$ cat config.mk
export PLATFORM = asap7
export DESIGN_NAME = decoder_3c1s_12x12
export DESIGN_NICKNAME = d
export VERILOG_FILES = /design/src/rtl/tns_pkg.sv /design/src/rtl/TNS_decoder_12.sv /design/src/rtl/decoder_3c1s_12x12.sv
export SDC_FILE = /design/constraint.sdc
export NUM_CORES = 1
export LEC_CHECK = 0
export ABC_CLOCK_PERIOD_IN_PS = 225
export BUFFER_PORTS_ARGS = -buffer_cell BUFx2_ASAP7_75t_R
export CAP_MARGIN = 25
export CORE_MARGIN = 1
export CORE_UTILIZATION = 40
export CORNER = BC
export DETAILED_ROUTE_END_ITERATION = 10
export HOLD_SLACK_MARGIN = 6.0
export SLEW_MARGIN = 20
export SYNTH_ARGS = -nofsm -noshare
export SYNTH_HDL_FRONTEND = slang
export SYNTH_SLANG_ARGS = --single-unit
$ cat constraint.sdc
# times in ps, capacitances in fF
create_clock -name clock -period 225 [get_ports clock]
set_input_delay 22.5 -clock clock [delete_from_list [all_inputs] [get_ports clock]]
set_output_delay 22.5 -clock clock [all_outputs]
set_load 5 [all_outputs]
$ cat src/rtl/tns_pkg.sv
// Shared constants and helpers for the 3C1S 12x12 bus code.
// A lane codeword is a 12-bit numeral whose bit i carries weight TNS_WEIGHT[i].
// Legal codewords never contain CODE_ILLEGAL_PAT (four adjacent ones).
package tns_pkg;

  localparam int LANES    = 9;
  localparam int CW_W     = 12;
  localparam int DATA_W   = 11;
  localparam int SUM_W    = 13;
  localparam int ERRCNT_W = 16;
  localparam int HALF_W   = CW_W / 2;

  // Each weight equals the number of legal codewords one bit shorter, so the
  // greedy encoding of any value never produces the illegal run.
  localparam logic [SUM_W-1:0] TNS_WEIGHT [0:CW_W-1] = '{
    13'd1,   13'd2,   13'd4,   13'd8,   13'd15,  13'd29,
    13'd56,  13'd108, 13'd208, 13'd401, 13'd773, 13'd1490
  };

  localparam int                      CODE_ILLEGAL_W   = 4;
  localparam logic [CODE_ILLEGAL_W-1:0] CODE_ILLEGAL_PAT = 4'b1111;

  // Weighted sum of one half-codeword; base is the bit index of its LSB.
  function automatic logic [SUM_W-1:0] partial_sum(input logic [HALF_W-1:0] bits,
                                                   input int                base);
    logic [SUM_W-1:0] s;
    s = '0;
    for (int i = 0; i < HALF_W; i++) begin
      if (bits[i]) s = s + TNS_WEIGHT[base+i];
    end
    return s;
  endfunction

  // True when the forbidden pattern appears at any bit offset.
  function automatic logic has_illegal(input logic [CW_W-1:0] cw);
    logic hit;
    hit = 1'b0;
    for (int off = 0; off <= CW_W - CODE_ILLEGAL_W; off++) begin
      if (cw[off +: CODE_ILLEGAL_W] == CODE_ILLEGAL_PAT) hit = 1'b1;
    end
    return hit;
  endfunction

endpackage

$ cat src/rtl/TNS_decoder_12.sv
// One-lane TNS decoder: 12-bit codeword -> 11-bit data plus error flag.
// Three register stages, each carrying its own valid bit; data registers
// load only on a valid beat so idle cycles leave them untouched.
module TNS_decoder_12
  import tns_pkg::*;
(
  input  logic              clock,
  input  logic              rst_n,
  input  logic              in_valid,
  input  logic [CW_W-1:0]   codein,
  output logic              out_valid,
  output logic [DATA_W-1:0] dataout,
  output logic              err
);

  logic              r_v1;
  logic [CW_W-1:0]   r_cw1;
  logic              r_v2;
  logic [SUM_W-1:0]  r_lo2;
  logic [SUM_W-1:0]  r_hi2;
  logic              r_ill2;
  logic              r_v3;
  logic [DATA_W-1:0] r_data3;
  logic              r_err3;
  logic [SUM_W-1:0]  w_sum;

  assign w_sum = r_lo2 + r_hi2;

  // S1: capture the incoming codeword.
  always_ff @(posedge clock or negedge rst_n) begin
    // NOTE: data registers are reset as well so every output reads 0 during reset;
    // the hold-on-idle behaviour comes from the valid-qualified load, not from reset.
    if (!rst_n) begin
      r_v1  <= 1'b0;
      r_cw1 <= '0;
    end else begin
      // NOTE: non-blocking assignments keep every stage sampling the previous
      // stage's old value, which is what makes this a pipeline.
      r_v1 <= in_valid;
      if (in_valid) r_cw1 <= codein;
    end
  end

  // S2: partial sums over the low and high halves, plus the illegal-pattern scan.
  always_ff @(posedge clock or negedge rst_n) begin
    if (!rst_n) begin
      r_v2   <= 1'b0;
      r_lo2  <= '0;
      r_hi2  <= '0;
      r_ill2 <= 1'b0;
    end else begin
      r_v2 <= r_v1;
      if (r_v1) begin
        r_lo2  <= partial_sum(r_cw1[HALF_W-1:0], 0);
        r_hi2  <= partial_sum(r_cw1[CW_W-1:HALF_W], HALF_W);
        r_ill2 <= has_illegal(r_cw1);
      end
    end
  end

  // S3: final sum, range check, registered outputs.
  always_ff @(posedge clock or negedge rst_n) begin
    if (!rst_n) begin
      r_v3    <= 1'b0;
      r_data3 <= '0;
      r_err3  <= 1'b0;
    end else begin
      r_v3 <= r_v2;
      if (r_v2) begin
        r_data3 <= w_sum[DATA_W-1:0];
        r_err3  <= r_ill2 | (|w_sum[SUM_W-1:DATA_W]);
      end
    end
  end

  assign out_valid = r_v3;
  assign dataout   = r_data3;
  assign err       = r_err3;

endmodule

$ cat src/rtl/decoder_3c1s_12x12.sv
// 3C1S 12x12 bus decoder: nine TNS lanes in parallel plus a saturating
// counter of output beats that carried at least one lane error.
// err_count reflects a flagged beat one cycle after it appears on the outputs.
module decoder_3c1s_12x12
  import tns_pkg::*;
(
  input  logic                    clock,
  input  logic                    rst_n,
  input  logic                    in_valid,
  input  logic [LANES*CW_W-1:0]   codein,
  input  logic                    err_clr,
  output logic                    out_valid,
  output logic [LANES*DATA_W-1:0] dataout,
  output logic [LANES-1:0]        lane_err,
  output logic [ERRCNT_W-1:0]     err_count
);

  logic [LANES-1:0]    w_valid;
  logic                w_any_err;
  logic                w_cnt_inc;
  logic [ERRCNT_W-1:0] r_err_count;

  for (genvar k = 0; k < LANES; k++) begin : g_lane
    TNS_decoder_12 u_lane (
      .clock     (clock),
      .rst_n     (rst_n),
      .in_valid  (in_valid),
      .codein    (codein[k*CW_W +: CW_W]),
      .out_valid (w_valid[k]),
      .dataout   (dataout[k*DATA_W +: DATA_W]),
      .err       (lane_err[k])
    );
  end

  // All lanes share one valid pipeline, so their valids are identical.
  assign out_valid = &w_valid;
  assign w_any_err = |lane_err;
  assign w_cnt_inc = out_valid & w_any_err & ~(&r_err_count);

  // Error counter: clear wins over increment; stops at all-ones.
  always_ff @(posedge clock or negedge rst_n) begin
    if (!rst_n)         r_err_count <= '0;
    else if (err_clr)   r_err_count <= '0;
    else if (w_cnt_inc) r_err_count <= r_err_count + 1'b1;
  end

  assign err_count = r_err_count;

endmodule

==> results of run 1 <==
==> synth_stat cells (15+ instances only) <==
| library cell | instances | area share [%] |
|---|---|---|
| AO21x1 | 433 | 9.4 |
| DFFASRHQNx1 | 406 | 38 |
| INVx1 | 257 | 2.8 |
| BUFx2 | 236 | 4.3 |
| OA21x2 | 209 | 5.3 |
| NAND2x1 | 181 | 3.9 |
| AND2x2 | 180 | 3.9 |
| NOR2x1 | 175 | 3.8 |
| XNOR2x2 | 160 | 6.3 |
| OR3x1 | 135 | 2.9 |
| AND3x1 | 73 | 1.6 |
| OA211x2 | 71 | 2.0 |
| OR2x2 | 68 | 1.5 |
| XOR2x2 | 66 | 2.6 |
| OAI21x1 | 57 | 1.6 |
| MAJx2 | 47 | 1.5 |
| AOI21x1 | 45 | 1.3 |
| OR4x1 | 38 | 0.96 |
| AO32x1 | 18 | 0.52 |
| FAx1 | 18 | 0.91 |
| AND4x1 | 16 | 0.40 |
| AOI22x1 | 16 | 0.58 |
| OA22x2 | 15 | 0.54 |
==> sequential cells by signal, indices dropped and copies added (netlist names) <==
signal and flops:
err_count 16, g_lane.u_lane.r_v1 1, g_lane.u_lane.out_valid 1, g_lane.u_lane.err 9
g_lane.u_lane.r_v2 1, g_lane.u_lane.dataout 99, g_lane.u_lane.r_cw1 108, g_lane.u_lane.r_hi2 108
g_lane.u_lane.r_lo2 54, g_lane.u_lane.r_ill2 9
==> worst min path at each step <==
stage / endpoint / slack, ps / depth (start not counted)
after floorplan: err_count[0] / 6 / 0
after global placement: g_lane[4].u_lane.dataout[3] / 32 / 1
after detailed placement: g_lane[4].u_lane.dataout[2] / 34 / 1
after CTS: g_lane[7].u_lane.r_cw1[11] / 6 / 6
after global routing: g_lane[3].u_lane.r_cw1[8] / 7 / 6
final: g_lane[7].u_lane.r_cw1[11] / 11 / 6
==> routing by layer <==
layer | part of all wire [%] | up-vias | track usage [%]
M2 | 40 | 17590 | 23.21
M4 | 6.9 | 199 | 1.624
M7 | 0 | - | 0
M3 | 51 | 1220 | 20.61
M1 | - | 12210 | -
M6 | 0 | 0 | 0
M5 | 2.5 | 0 | 1.728
==> kinds of logic after synthesis <==
group / after synthesis / share of synthesized area (%)
other: 1 / 0.01081
and+or+nand+nor: 887 / 19.58
xor gates and xnor gates: 228 / 9.041
buffers and inverters: 498 / 7.186
adders and majority gates: 65 / 2.431
AOI/OAI and AO/OA: 923 / 23.73
DFF: 406 / 38.02
==> worst min-delay path, stage by stage <==
cell,delay [ps]
BUFx2,11
BUFx2,14
BUFx2,13
BUFx2,12
AO21x1,13
BUFx2,13
==> layout by cell type (no fill, tap or decap), types with 73 or more instances in the layout <==
cell type	n
TIEHIx1	406
BUFx2	784
AND3x1	73
INVx1	251
DFFASRHQNx1	406
OR3x1	134
OA21x2	209
BUFx3	252
NOR2x1	175
XNOR2x2	160
NAND2x1	181
AO21x1	433
AND2x2	180
==> report_power, final <==
group | internal (mW) | leakage, nW | total [mW] | switching, mW
registers | 3.08 | 47.6 | 3.55 | 0.466
logic | 2.93 | 225 | 5.48 | 2.55
clock network | 1.07 | 9.05 | 2.11 | 1.04
==> metrics by stage <==
step	total power, mW	instance area (sq um)	hold slack (ps)	worst slack, ps
3_5_place_dp	8.855	458.7	33.58	-2.425
5_1_grt	11.53	509.0	6.913	-12.38
3_3_place_gp	8.841	458.7	31.71	-1.526
4_1_cts	11.21	508.6	6.054	-10.93
6_report	11.14	509.0	11.14	-9.748
2_1_floorplan	7.747	422.5	5.597	-18.89
==> cell type report <==
class | count | area, sq um
multi-input cells | 2103 | 221.8
repair buffers | 1078 | 86.05
fillers | 5223 | 494.1
well taps | 293 | 8.544
tie cells | 406 | 17.76
inverters | 257 | 11.34
clock inverters | 13 | 1.371
flip-flops and latches | 406 | 153.9
clock buffers | 30 | 8.252
==> what timing repair did <==
item                                    4_1_cts  5_1_grt
endpoints found under the setup margin        6       16
setup buffers                                 3        4
pin swaps                                    12       13
hold buffers                                548        0
hold endpoints to repair                    378        0
cloned                                        0        0
resized for setup                             4        0
==> flow_summary_export.csv, run 1 <==
group,metric,value,unit
power,ir_drop,10.81,mV
layout,layout.nets,4407,
synthesis,syn_avg_cell_area,0.1346,sq um
critical_path,r2r_slack,-10,ps
routing,vias,31220,
timing,worst_slack,-9.748,ps
routing,wire_per_inst,2.053,microns
timing,period_minus_slack,234.7,ps
cts,clkLatencyLatePin,77,ps
synthesis,ys.warnings.count,1,
critical_path,path_buf_inv,0,
flow_run,drv_cap,0,
timing,setup_total_negative_slack,-38.00,ps
synthesis,ys_ff_latch,406,
synthesis,ys_types,45,
hold_path,hold_class,"primary input to flop",
run_status,violations,"setup timing",
critical_path,r2r_end,"g_lane[3].u_lane.err",
critical_path,slowest_delay,46,ps
floorplan,core,1003,sq um
critical_path,crit_end,"g_lane[3].u_lane.err",
routing,avgViaCountPerCell,6.807,
routing,drt-m2-wl,3729,microns
routing,ant_nets,0,
critical_path,crit_start,"g_lane[3].u_lane.r_hi2[0]",
timing,final-setup-viol-count,7,
timing,worst_slew_pin_slew,205.8,ps
timing,timing.final.max_slew_violations,0,
critical_path,cp-start-kind,"flop",
cts,cts_tree,"done",
critical_path,cp_max_fo,3,
routing,drt_iter0_drc,741,
cts,clk_path_buf_depth,3,
placed_design,gp_congestion,0.5591,
critical_path,cpMaxStageDelayCell,"DFFASRHQNx1",
timing,max_freq,4.260,GHz
grt,grt_max_degree,119,
critical_path,path_class,"flop to flop",
power,power_density,21890,nW/um^2
critical_path,crit_chain,"NOR2x1, FAx1, MAJx2, OA221x2, OR5x1, OR3x1, AND4x1, AOI21x1",
synthesis,synthArstFlopShare,100.0,%
layout,antenna_cells,0,
timing,period_share,104.3,%
run_status,status,"finished, violations left",
cts,cts-htree-levels,1,
layout,final_layout_size_suffix_gt1_share,45.98,%
synthesis,syn_area,404.8,sq um
critical_path,r2r_cells,8,
routing,dr.pass1.iters,5,
grt,grt_pass1_wl,14690,microns
synthesis,synth-seq-area-share,38.02,%
timing,hold_viol_final,0,
timing,clock_skew,8.807,ps
floorplan,rows,117,
critical_path,arrival,290,ps
critical_path,crit_required,280,ps
layout,utilization,50.74,%
routing,wl_m4,646,microns
grt,grt_remaining_overflow,0,
floorplan,die-height,33.81,microns
power,leakage,281.9,nW
synthesis,synthFlopType,"DFFASRHQNx1",
floorplan,chipWidth,33.81,microns
cts,cts-root-buf,"BUFx8",
critical_path,reg2reg_from,"g_lane[3].u_lane.r_hi2[0]",
routing,totalWireLength,9413,microns
synthesis,synthCells,3008,
timing,rsz0062_at_grt,"true",
placed_design,hpwl,6610,microns
placed_design,io_buffers,236,
floorplan,boundaryPins,237,
timing,relSlewSlack,35.68,%
layout,area_delta_synth_final,25.74,%
grt,gr-usage-all-layers,9.708,%
placed_design,post-place-cells,3988,
cts,clock-sinks,406,
layout,fin_cells,4586,
hold_path,hold_start,"codein[95]",
grt,grt_pass1_vias,27960,
critical_path,critPathTopFamily,"simple AND/OR/NAND/NOR gates",
critical_path,setup.worst_path.end_class,"flop",
routing,dr_wl_m3,4798,microns
floorplan,die-area,1143,sq um
routing,drc,0,
cts,numCtsBuffers,25,
cts,clkSlewWorstSetupHoldPaths,15,ps
floorplan,start_util,40.36,%
critical_path,path_depth,8,
Power figures use the tool's default switching activity.
==> run 2: changes to the inputs <==
--- a/config.mk
+++ b/config.mk
@@ -5,12 +5,13 @@
 export SDC_FILE = /design/constraint.sdc
 export NUM_CORES = 1
 export LEC_CHECK = 0
-export ABC_CLOCK_PERIOD_IN_PS = 225
+export ABC_CLOCK_PERIOD_IN_PS = 220
 export BUFFER_PORTS_ARGS = -buffer_cell BUFx2_ASAP7_75t_R
 export CAP_MARGIN = 25
 export CORE_MARGIN = 1
 export CORE_UTILIZATION = 40
 export CORNER = BC
+export CTS_CLUSTER_SIZE = 14
 export DETAILED_ROUTE_END_ITERATION = 10
 export HOLD_SLACK_MARGIN = 6.0
 export SLEW_MARGIN = 20
==> constraint.sdc (replaced) <==
# times in ps, capacitances in fF
create_clock -name clock -period 220 [get_ports clock]
set_input_delay 22 -clock clock [delete_from_list [all_inputs] [get_ports clock]]
set_output_delay 22 -clock clock [all_outputs]
set_load 5 [all_outputs]
==> run 2 against run 1 <==
The run still ends with setup timing unresolved. Power up 5.6%. Hold slack better by 1.6 ps. Core utilization up 0.20 points. Count of clock-buffer cells in the layout up 7. Sequential power up 2%. First-iteration DRC count up 16%. Maximum frequency up 0.75%. Sequential share of layout area down 0.12 points. Wire length about the same. Final cell count about the same. Register-to-register slack worse by 3 ps. Clock skew down 2.3 ps. Highest routed layer unchanged.
==> flow_summary_export.csv, run 2 (synthesis results as in run 1) <==
group,metric,value,unit
routing,dr_wl_m3,4631,microns
grt,grt_pass1_wl,14820,microns
timing,worst_slack,-13.01,ps
timing,rsz0062_at_grt,"true",
floorplan,core,1003,sq um
layout,final_common_cell,"BUFx2",
run_status,status,"finished, violations left",
power,power,11.77,mW
grt,gr-usage-all-layers,9.770,%
critical_path,path_buf_inv,0,
routing,totalWireLength,9408,microns
power,leakage,284.7,nW
layout,antenna_cells,0,
cts,cts-root-buf,"BUFx8",
critical_path,setup.worst_path.end_class,"flop",
cts,clock-sinks,406,
floorplan,boundaryPins,237,
grt,grt_remaining_overflow,0,
routing,avgViaCountPerCell,6.857,
routing,wl_m4,658,microns
critical_path,crit_required,275,ps
routing,drc,0,
placed_design,io_buffers,236,
critical_path,path_class,"flop to flop",
floorplan,start_util,40.36,%
timing,clock_skew,6.495,ps
critical_path,slowest_delay,44,ps
run_status,violations,"setup timing",
hold_path,hold_class,"primary input to asynchronous set/reset pin",
timing,period_share,105.9,%
floorplan,rows,117,
placed_design,post-place-cells,4000,
routing,vias,31440,
critical_path,crit_chain,"NOR2x1, FAx1, MAJx2, OA221x2, OR5x1, OR2x2, XNOR2x2, AO21x1",
cts,numCtsBuffers,34,
critical_path,arrival,288,ps
timing,worst_slew_pin_slew,114.3,ps
timing,period_minus_slack,233.0,ps
routing,wire_per_inst,2.052,microns
placed_design,hpwl,6562,microns
cts,clk_path_buf_depth,3,
power,ir_drop,13.57,mV
floorplan,chipWidth,33.81,microns
timing,relSlewSlack,64.27,%
timing,timing.final.max_slew_violations,0,
grt,grt_pass1_vias,28460,
timing,max_freq,4.292,GHz
layout,area_delta_synth_final,26.24,%
flow_run,drv_cap,0,
cts,clkLatencyLatePin,71,ps
layout,fin_cells,4585,
routing,ant_nets,0,
layout,final_layout_size_suffix_gt1_share,45.99,%
critical_path,cp_max_fo,4,
critical_path,cp-start-kind,"flop",
routing,drt_iter0_drc,857,
placed_design,gp_congestion,0.5854,
cts,cts-htree-levels,2,
critical_path,r2r_slack,-13,ps
floorplan,die-area,1143,sq um
critical_path,critPathTopFamily,"simple AND/OR/NAND/NOR gates",
cts,clkSlewWorstSetupHoldPaths,10,ps
timing,setup_total_negative_slack,-51.25,ps
layout,layout.nets,4421,
routing,drt-m2-wl,3845,microns
power,power_density,23030,nW/um^2
timing,hold_viol_final,0,
grt,grt_max_degree,119,
layout,layout_common_cells,"762 x BUFx2, 432 x AO21x1, 406 x DFFASRHQNx1, 406 x TIEHIx1, 276 x BUFx3",
critical_path,cpMaxStageDelayCell,"DFFASRHQNx1",
routing,dr.pass1.iters,4,
floorplan,die-height,33.81,microns
timing,final-setup-viol-count,9,
cts,cts_tree,"done",
## run 2: where the power goes
group          total (mW)  switching (mW)  internal (mW)  leakage [nW]
clock network        2.48            1.06           1.42          11.2
registers            3.63           0.468           3.16          47.6
logic                5.66            2.64           3.02           226
## run 2: what timing repair did
item / CTS / global route
setup endpoints to repair: 16 / 25
endpoints found under the hold margin: 429 / 0
setup buffers: 9 / 12
gates resized for setup: 4 / 1
hold buffers: 528 / 0
pin swaps: 7 / 19
## run 2: metal layers
layer  part of all wire, %  track usage [%]  up-vias
M2                      41            23.99    17690
M1                       -                -    12220
M5                     2.9            2.008        0
M7                       0                0        -
M4                     7.0            1.827      203
M6                       0                0        0
M3                      49            19.87     1327
## run 2: worst paths after layout
check                                               end                  startpoint  cells past startpoint
setup / recovery           g_lane[3].u_lane.dataout[10]   g_lane[3].u_lane.r_hi2[0]                      8
hold / removal                g_lane[6].u_lane.r_cw1[2]                       rst_n                      5
setup reg to reg           g_lane[3].u_lane.dataout[10]   g_lane[3].u_lane.r_hi2[0]                      8
hold reg to reg              g_lane[2].u_lane.r_hi2[11]  g_lane[2].u_lane.r_hi2[11]                      1
max in group asynchronous    g_lane[1].u_lane.r_cw1[10]                       rst_n                      7
min in group clock            g_lane[3].u_lane.r_cw1[7]                  codein[43]                      6
## run 2: metrics by stage
stage | util (%) | instance area, sq um | hold slack (ps) | setup slack [ps]
floorplan | - | 422.5 | 5.097 | -23.89
global placement | 45.81 | 459.4 | 28.75 | -14.33
detailed placement | 45.81 | 459.4 | 28.08 | -15.66
CTS | 50.84 | 509.9 | 6.008 | -15.07
global route | 50.95 | 511.0 | 8.253 | -19.13
finish | 50.95 | 511.0 | 12.72 | -13.01
## run 2: layout make-up
class / count / area, sq um
Multi-Input combinational cell: 2103 / 221.8
Fill cell: 5362 / 492.0
Inverter: 257 / 11.33
Timing Repair Buffer: 1083 / 86.55
Tie cell: 406 / 17.76
Tap cell: 293 / 8.544
Clock buffer: 37 / 11.14
Sequential cell: 406 / 153.9
## run 2: worst register-to-register path, stage by stage (launching register included)
cell	delay, ps
DFFASRHQNx1	44
NOR2x1	15
FAx1	19
MAJx2	26
OA221x2	25
OR5x1	35
OR2x2	23
XNOR2x2	20
AO21x1	13
==> run 3: changes to the inputs <==
--- a/config.mk
+++ b/config.mk
@@ -8,6 +8,7 @@
 export ABC_CLOCK_PERIOD_IN_PS = 220
 export BUFFER_PORTS_ARGS = -buffer_cell BUFx2_ASAP7_75t_R
 export CAP_MARGIN = 25
+export CORE_ASPECT_RATIO = 0.8
 export CORE_MARGIN = 1
 export CORE_UTILIZATION = 40
 export CORNER = BC
==> run 3 against run 2 <==
The flow still finishes with violations (setup timing). Non-clock buffer count fell by 12. Maximum frequency fell by 1.7%. Combinational power barely moved. Via count rose by 1.4%. Sequential share of layout area rose by 0.10 points. Sequential cell count did not move. Hold slack got worse by 0.26 ps. Wire length rose by 2.8%. Count of clock-buffer cells in the layout did not move. Critical path type unchanged.
==> flow_summary_export.csv, run 3 (synthesis results as in run 1) <==
group,metric,value,unit
run_status,status,"finished, violations left",
run_status,violations,"setup timing",
flow_run,drv_cap,0,
critical_path,path_buf_inv,0,
timing,timing.final.max_slew_violations,0,
timing,clock_skew,7.219,ps
routing,totalWireLength,9673,microns
power,power,11.78,mW
critical_path,crit_chain,"NOR2x1, FAx1, MAJx2, OA221x2, OR5x1, OR2x2, XNOR2x2, AO21x1",
power,pwr-share-seq,30.9,%
routing,ant_nets,0,
layout,final_common_cell,"BUFx2",
power,p_int,7.597,mW
floorplan,chipWidth,37.57,microns
critical_path,cpMaxStageDelayCell,"DFFASRHQNx1",
timing,hold_viol_final,0,
critical_path,path_class,"flop to flop",
floorplan,die-area,1144,sq um
grt,gr-usage-all-layers,10.02,%
power,ir_drop,9.406,mV
grt,grt_max_degree,78,
layout,antenna_cells,0,
placed_design,io_buffers,236,
cts,clock-sinks,406,
placed_design,dp_worst_setup_slack,-14.28,ps
routing,drc,0,
grt,grt_pass1_wl,15010,microns
placed_design,gp_congestion,0.5655,
power,power_density,23130,nW/um^2
critical_path,critPathTopFamily,"simple AND/OR/NAND/NOR gates",
layout,layout.nets,4409,
critical_path,arrival,289,ps
critical_path,slowest_delay,45,ps
cts,clkSlewWorstSetupHoldPaths,12,ps
timing,period_minus_slack,237.0,ps
floorplan,core,1007,sq um
cts,cts-htree-levels,2,
cts,clkLatencyLatePin,71,ps
timing,relSlewSlack,57.46,%
critical_path,r2r_slack,-17,ps
layout,area_delta_synth_final,25.81,%
layout,design_area,509.3,sq um
critical_path,crit_required,272,ps
critical_path,cp-start-kind,"flop",
grt,grt_pass1_vias,28400,
grt,grtUsagem4,2.160,%
power,clkPwrFrac,21.2,%
timing,max_freq,4.219,GHz
floorplan,die-height,30.45,microns
floorplan,start_util,40.18,%
cts,numCtsBuffers,34,
timing,rsz0062_at_grt,"true",
routing,vias,31880,
hold_path,hold_class,"primary input to flop",
hold_path,hold_start,"codein[47]",
cts,cts_tree,"done",
critical_path,setup.worst_path.end_class,"flop",
layout,utilization,50.55,%
power,p_sw,4.181,mW
routing,avgViaCountPerCell,7.017,
placed_design,placed_cell_area,458.5,sq um
floorplan,boundaryPins,237,
cts,clk_path_buf_depth,3,
critical_path,r2r_end,"g_lane[3].u_lane.dataout[10]",
layout,final_layout_size_suffix_gt1_share,45.84,%
critical_path,reg2reg_from,"g_lane[3].u_lane.r_hi2[0]",
layout,layout_common_cells,"759 x BUFx2, 432 x AO21x1, 406 x DFFASRHQNx1, 406 x TIEHIx1, 265 x BUFx3",
grt,grt_remaining_overflow,0,
grt,grt.busiest_layer,"M2",
power,combPwrFrac,47.9,%
hold_path,min_path_cells,6,
timing,final-setup-viol-count,12,
timing,period_share,107.7,%
grt,grt_util_m2,26.24,%
routing,wire_per_inst,2.129,microns
placed_design,hpwl,6773,microns
timing,worst_slew_pin_slew,136.1,ps
hold_path,worstHoldEndpoint,"g_lane[3].u_lane.r_cw1[11]",
timing,worst_slack,-17.02,ps
floorplan,rows,105,
power,switching_share,35.50,%
power,leakage,284.1,nW
routing,dr.pass1.iters,4,
critical_path,r2r_cells,8,
critical_path,cp_max_fo,4,
routing,drt_iter0_drc,706,
cts,cts-root-buf,"BUFx8",
grt,grt_util_m3,19.13,%
## run 3: final cells by class
type / instances / area (sq um)
clock buffer: 37 / 11.14
fill: 5266 / 498.1
inverter: 257 / 11.31
multi-input combinational: 2103 / 221.8
sequential: 406 / 153.9
tap: 263 / 7.669
tie: 406 / 17.76
timing repair buffer: 1071 / 85.66
## run 3: worst reg2reg max path: stages (launching register included)
cell	delay, ps
DFFASRHQNx1	45
NOR2x1	15
FAx1	19
MAJx2	26
OA221x2	24
OR5x1	35
OR2x2	22
XNOR2x2	20
AO21x1	13
## run 3: stage by stage
step                      cells  setup TNS [ps]  hold slack (ps)
final                      4543          -69.18            12.46
after global routing       4543          -181.1            8.227
after CTS                  4532          -86.86            6.034
after detailed placement   3966          -50.74            29.91
after global placement     3966          -39.35            30.12
after floorplan            3413          -142.1            5.097
## run 3: worst max-delay path by stage
stage                                   start                      endpoint  slack (ps)  depth (start not counted)
floorplan           g_lane[3].u_lane.r_hi2[0]  g_lane[3].u_lane.dataout[10]         -24                          8
global placement    g_lane[1].u_lane.r_lo2[1]  g_lane[1].u_lane.dataout[10]         -13                          8
detailed placement  g_lane[3].u_lane.r_hi2[0]  g_lane[3].u_lane.dataout[10]         -14                          8
CTS                 g_lane[3].u_lane.r_hi2[0]  g_lane[3].u_lane.dataout[10]         -20                          8
global route        g_lane[3].u_lane.r_hi2[0]  g_lane[3].u_lane.dataout[10]         -24                          8
finish              g_lane[3].u_lane.r_hi2[0]  g_lane[3].u_lane.dataout[10]         -17                          8
## run 3: power groups by stage
stage	Combinational [mW]	Clock, mW	Sequential (mW)
2_1_floorplan	4.26	0	3.66
3_3_place_gp	5.38	0	3.68
3_5_place_dp	5.39	0	3.68
4_1_cts	5.65	2.53	3.64
5_1_grt	5.89	2.61	3.68
6_report	5.65	2.49	3.64
## run 3: metal layers
metal  share of wire, %  wire length, microns
M5                  2.4                   233
M6                    0                     0
M2                   42                  4111
M3                   46                  4495
M7                    0                     0
M4                  8.6                   832
## run 3: what timing repair did
item / 4_1_cts / 5_1_grt
cloned: 0 / 0
hold buffers: 525 / 0
endpoints found under the hold margin: 493 / 0
setup buffers: 4 / 11
setup endpoints to repair: 17 / 22
gates resized for setup: 3 / 2
pin swaps: 7 / 21
